File: config.mk
export PLATFORM = asap7
export DESIGN_NAME = regfile_wb_arbiter
export DESIGN_NICKNAME = d
export VERILOG_FILES = /design/src/rtl/common.sv /design/src/rtl/regfile_scoreboard.sv /design/src/rtl/regfile_wb_arbiter.sv
export SDC_FILE = /design/constraint.sdc
export NUM_CORES = 1
export LEC_CHECK = 0
export ABC_AREA = 1
export BUFFER_PORTS_ARGS = -buffer_cell BUFx2_ASAP7_75t_R
export CAP_MARGIN = 20
export CORE_MARGIN = 1
export CORE_UTILIZATION = 33
export CORNER = TC
export CTS_CLUSTER_DIAMETER = 40
export DETAILED_ROUTE_END_ITERATION = 8
export GPL_ROUTABILITY_DRIVEN = 0
export PLACE_DENSITY = 0.6
export SETUP_SLACK_MARGIN = 20.0
export SYNTH_ARGS = -nofsm -noshare
export SYNTH_HDL_FRONTEND = slang
export SYNTH_HIERARCHICAL = 1
export SYNTH_MINIMUM_KEEP_SIZE = 0
export SYNTH_SLANG_ARGS = --single-unit
File: constraint.sdc
# times in ps, capacitances in fF
create_clock -name clk -period 490 [get_ports clk]
set_clock_uncertainty 20 [all_clocks]
set_input_delay 147 -clock clk [delete_from_list [all_inputs] [get_ports clk]]
set_output_delay 147 -clock clk [all_outputs]
set_load 1 [all_outputs]
File: src/rtl/common.sv
// Shared types and constants for the register-file writeback path.
// Holds the register-file depth, the default starvation limit and the
// write-request bundle used by both requesters and the write port.
package common;

    localparam int REGISTER_FILE_SIZE      = 32;
    localparam int WB_STARVE_LIMIT_DEFAULT = 4;

    // One write request: enable, destination register and data.
    typedef struct packed {
        logic        en;
        logic [4:0]  id;
        logic [31:0] data;
    } wb_req_t;

endpackage

File: src/rtl/regfile_scoreboard.sv
// Busy scoreboard for registers awaiting a multi-cycle result.
// An issue sets busy[id], a secondary handshake clears it, and set wins
// when both hit the same id. Entry 0 (x0) never becomes busy. Hazard
// lookups mask an entry being cleared this cycle, which matches the
// register file's same-cycle write bypass.
module regfile_scoreboard
    import common::*;
(
    input  logic       clk,
    input  logic       reset_n,
    input  logic       set_en,
    input  logic [4:0] set_id,
    input  logic       clr_en,
    input  logic [4:0] clr_id,
    input  logic [4:0] rs1_id,
    input  logic [4:0] rs2_id,
    input  logic [4:0] rd_id,
    output logic       rs1_busy,
    output logic       rs2_busy,
    output logic       rd_busy
);

    logic [REGISTER_FILE_SIZE-1:0] busy;
    logic [REGISTER_FILE_SIZE-1:0] busy_next;

    // Next busy vector: clear first so a same-cycle set overrides it.
    always_comb begin
        // NOTE: every variable gets its default before any branch so no path can infer a latch.
        busy_next = busy;
        if (clr_en) begin
            busy_next[clr_id] = 1'b0;
        end
        if (set_en && (set_id != 5'd0)) begin
            busy_next[set_id] = 1'b1;
        end
        busy_next[0] = 1'b0;
    end

    // Busy register; reset discards every pending entry.
    always_ff @(posedge clk or negedge reset_n) begin
        // NOTE: this is a 32-bit flop vector, not a RAM, so it is cheap and safe to reset; non-blocking assignment keeps it race-free.
        if (!reset_n) begin
            busy <= '0;
        end else begin
            busy <= busy_next;
        end
    end

    assign rs1_busy = busy[rs1_id] && !(clr_en && (clr_id == rs1_id));
    assign rs2_busy = busy[rs2_id] && !(clr_en && (clr_id == rs2_id));
    assign rd_busy  = busy[rd_id]  && !(clr_en && (clr_id == rd_id));

endmodule

File: src/rtl/regfile_wb_arbiter.sv
// Register-file write-port arbiter between the in-order writeback
// (primary) and the multi-cycle unit (secondary, valid/ready).
// The primary normally wins; the secondary wins when the primary is idle
// or, with WB_STARVE_GUARD_EN defined, when it has been refused for
// STARVE_LIMIT consecutive cycles and pipe_hold freezes the pipeline.
// Writes to x0 are granted and handshaken but never enable the port.
module regfile_wb_arbiter
    import common::*;
#(
    parameter int STARVE_LIMIT = WB_STARVE_LIMIT_DEFAULT
) (
    input  logic        clk,
    input  logic        reset_n,
    input  logic        pri_en,
    input  logic [4:0]  pri_id,
    input  logic [31:0] pri_data,
    input  logic        sec_valid,
    input  logic [4:0]  sec_id,
    input  logic [31:0] sec_data,
    output logic        sec_ready,
    input  logic        issue_en,
    input  logic [4:0]  issue_id,
    input  logic [4:0]  rs1_id,
    input  logic [4:0]  rs2_id,
    input  logic [4:0]  rd_id,
    output logic        rs1_busy,
    output logic        rs2_busy,
    output logic        rd_busy,
    output logic        pipe_hold,
    output logic        write_en,
    output logic [4:0]  write_id,
    output logic [31:0] write_data
);

    wb_req_t pri_req;
    wb_req_t sec_req;
    wb_req_t wr;
    logic    sec_grant;

    assign pri_req = '{en: pri_en,    id: pri_id, data: pri_data};
    assign sec_req = '{en: sec_valid, id: sec_id, data: sec_data};

`ifdef WB_STARVE_GUARD_EN
    localparam int CNT_W = $clog2(STARVE_LIMIT + 1);

    logic [CNT_W-1:0] starve_cnt;

    // Count consecutive refused secondary cycles, saturating at the limit.
    always_ff @(posedge clk or negedge reset_n) begin
        if (!reset_n) begin
            starve_cnt <= '0;
        end else if (!sec_req.en || sec_grant) begin
            starve_cnt <= '0;
        end else if (starve_cnt != CNT_W'(STARVE_LIMIT)) begin
            starve_cnt <= starve_cnt + CNT_W'(1);
        end
    end

    assign pipe_hold = (starve_cnt == CNT_W'(STARVE_LIMIT));
`else
    assign pipe_hold = 1'b0;
`endif

    // Grant and write-port mux; the x0 destination suppresses the enable only.
    always_comb begin
        sec_grant = 1'b0;
        wr        = '0;
        if (pipe_hold && sec_req.en) begin
            sec_grant = 1'b1;
        end else if (pri_req.en) begin
            sec_grant = 1'b0;
        end else if (sec_req.en) begin
            sec_grant = 1'b1;
        end

        if (sec_grant) begin
            wr    = sec_req;
            wr.en = (sec_req.id != 5'd0);
        end else if (pri_req.en) begin
            wr    = pri_req;
            wr.en = (pri_req.id != 5'd0);
        end
    end

    assign sec_ready  = sec_grant;
    assign write_en   = wr.en;
    assign write_id   = wr.id;
    assign write_data = wr.data;

    regfile_scoreboard u_scoreboard (
        .clk      (clk),
        .reset_n  (reset_n),
        .set_en   (issue_en),
        .set_id   (issue_id),
        .clr_en   (sec_grant),
        .clr_id   (sec_req.id),
        .rs1_id   (rs1_id),
        .rs2_id   (rs2_id),
        .rd_id    (rd_id),
        .rs1_busy (rs1_busy),
        .rs2_busy (rs2_busy),
        .rd_busy  (rd_busy)
    );

endmodule

==> results.toml <==
[run_status]
status = "finished clean"

[timing]
finalCritPeriodShare_pct = 95.4
layout_min_cycle_time_ps = 467
slew_viol_final = 0
maxSlewHeadroom_pct = 55.9
hold_ws_ps = 48.7
hold_viol = 0
rsz0062_at_grt = "yes"
setup_violations = 0
tightest_slew_ps = 141
fmax_mhz = 2140

[clocking]
clockBufferDepth = 2
cts_root_buffer = "BUFx4"
clk_latency_ps = 54
cts_buffers = 5
cts-htree-levels = 2
clk_pin_slew_ps = 20
cts_tree = "done"
clock_sinks = 31
holdBufCountCts = 0

[drt]
via_per_inst = 6.85
first_pass_iters = 4
drcViolationCount = 0
vias = 4957
drt_wl_total_mm = 1.65
drt-initial-drc-count = 66
ant_nets = 0
wl_per_cell_um = 2.28

[finish]
n_fill_cell = 877
final_cells = 724
reg_top3 = "u_scoreboard/busy (31)"
diodes = 0
fin_util_pct = 43.7
syn_to_final_growth_pct = 30.8
fin_area_um2 = 71.0
drive_above_1_share_pct = 42.1
regMostFlops = "u_scoreboard/busy"
nNetsFinal = 728
largest_reg_flops = 31

[pwr]
p_per_area_mw_per_mm2 = 4620
finalPower_uw = 328
cellLeakagePower_uw = 0.0523
irDropWorstVdd_v = 0.00150

[setup_path]
crit_family = "simple AND/OR/NAND/NOR gates"
arrival_ps = 300
slowest_stage = "BUFx3"
critPathKind = "input pin to primary output"
end_kind = "primary output"
critPathBufInv = 3
startpoint = "rs1_id[0]"
path_max_fanout = 6
reg2reg_from = "u_scoreboard/busy[2]$_DFF_PN0_"
start_kind = "input pin"
required_ps = 323
cp_slowest_stage_delay_ps = 20
path_cells = "BUFx12f -> BUFx12f -> AND2x4 -> AOI211x1 -> NOR2x1 -> OAI21x1 -> NOR2x1 -> NOR2x1 -> BUFx3"
crit_path_frequent_cell = "NOR2x1"

[synth]
yosysMostFrequentCell = "OAI21x1"
synth_top_area_share_pct = 21.6
yosysTopAreaCell = "DFFASRHQNx1"
synth_common_cells = "OAI21x1, INVx1, AO21x1"
ys_seq_area_share_pct = 21.6
yosysWarnings = 33
avgSynthCellArea_um2 = 0.121
synth_cell_types = 29
synth_cells = 449
synth_flop_cell = "DFFASRHQNx1"
yosys-top-cells-area = "DFFASRHQNx1, OAI21x1, AO21x1"
ys_seq_elements = 31
synthesis.area_um2 = 54.3
synthArstFlopShare_pct = 100

[die]
die_height_um = 14.8
core_um2 = 162
die_area_um2 = 220
fp.dieW_um = 14.8
start_util_pct = 33.4
io_pins = 142
rows = 47

[placement]
io_buffers = 140
dpl_cell_area_um2 = 67.0
dp_hpwl_mm = 1.35
dp_cells = 705

[grt]
grt_max_degree = 39
grt_usage_pct = 9.00
grt_pass1_vias = 4723
grt_overflow = 0
grt_pass1_wl_mm = 2.54

[run]
max_cap_violations = 0

[min_path]
hold_path_class = "flip-flop to flip-flop"
hp-start = "u_scoreboard/busy[22]$_DFF_PN0_"
-- logic make-up after synthesis --
| family | count (synthesis) | synth area share (%) |
|---|---|---|
| AO/OA/AOI/OAI | 194 | 41.8 |
| AND/OR/NAND/NOR | 122 | 20.2 |
| buffers and inverters | 85 | 11.8 |
| flip-flops | 31 | 21.6 |
| XOR/XNOR | 15 | 4.43 |
| other | 2 | 0.161 |
-- cells in the final DEF, fill, tap and decap left out --
cell type / instances
BUFx2: 129
OAI21x1: 89
INVx1: 44
AO21x1: 43
NOR2x1: 37
DFFASRHQNx1: 31
TIEHIx1: 31
AND3x1: 26
AND2x2: 26
NAND2x1: 21
AO22x2: 20
BUFx3: 19
AO22x1: 17
XNOR2x2: 15
BUFx6f: 13
AOI21x1: 12
AOI211x1: 9
BUFx12f: 7
INVx2: 6
INVx4: 6
BUFx4: 5
NOR2x2: 4
OR3x1: 4
OA21x2: 4
INVx3: 3
AND2x4: 3
BUFx8: 2
OR2x2: 1
TIELOx1: 1
INVx8: 1
BUFx4f: 1
-- layer usage --
metal | vias to the layer above | wire length (um) | GRT usage [%]
M6 | 0 | 0 | 0
M2 | 2609 | 615 | 20.0
M4 | 131 | 132 | 2.24
M5 | 0 | 135 | 4.16
M1 | 1857 | - | -
M3 | 360 | 766 | 17.6
M7 | - | 0 | 0
-- final cells by class --
class	instances	area [um2]	area share [%]
Clock buffer	7	0.860	1.21
Clock inverter	1	0.0875	0.123
Inverter	57	2.92	4.11
Multi-Input combinational cell	331	36.2	50.9
Sequential cell	31	11.8	16.6
Tap cell	94	2.74	3.86
Tie cell	32	1.40	1.97
Timing Repair Buffer	169	14.9	21.0
Timing Repair inverter	2	0.160	0.226
-- worst register-to-register path, delay by kind of cell (launching register included) --
kind | cells | stage delay [ps]
buffers and inverters | 1 | 29
flip-flops | 1 | 58
AO/OA/AOI/OAI | 2 | 44
-- through the flow --
step | TNS (ps) | setup WS (ps)
final | 0 | 22.6
after global routing | 0 | 16.6
after CTS | 0 | 20.0
after detailed placement | -1.25 | -1.25
after global placement | -0.752 | -0.752
after floorplan | 0 | 45.6
-- worst paths after layout --
check                                                   to  slack, ps  cells past startpoint
max                                               rs1_busy         23                      9
min                        u_scoreboard/busy[22]$_DFF_PN0_         49                      2
max reg2reg                 u_scoreboard/busy[2]$_DFF_PN0_        325                      3
min reg2reg                u_scoreboard/busy[22]$_DFF_PN0_         49                      2
max in group asynchronous  u_scoreboard/busy[26]$_DFF_PN0_        325                      1
min in group asynchronous  u_scoreboard/busy[15]$_DFF_PN0_         91                      1
-- timing repair --
| action | CTS | global route |
|---|---|---|
| pin swaps | 15 | 20 |
| resized for setup | 46 | 14 |
| endpoints found under the setup margin | 3 | 3 |
| setup buffers | 5 | 1 |
| cloned | 5 | 0 |
-- power breakdown --
group          total (uW)  switching (uW)  internal, uW
clock                59.4            26.5          32.9
combinational         162            83.7          78.0
sequential            107            17.7          89.0
total                 328             128           200
No activity file was read; power rests on OpenSTA's default activity.
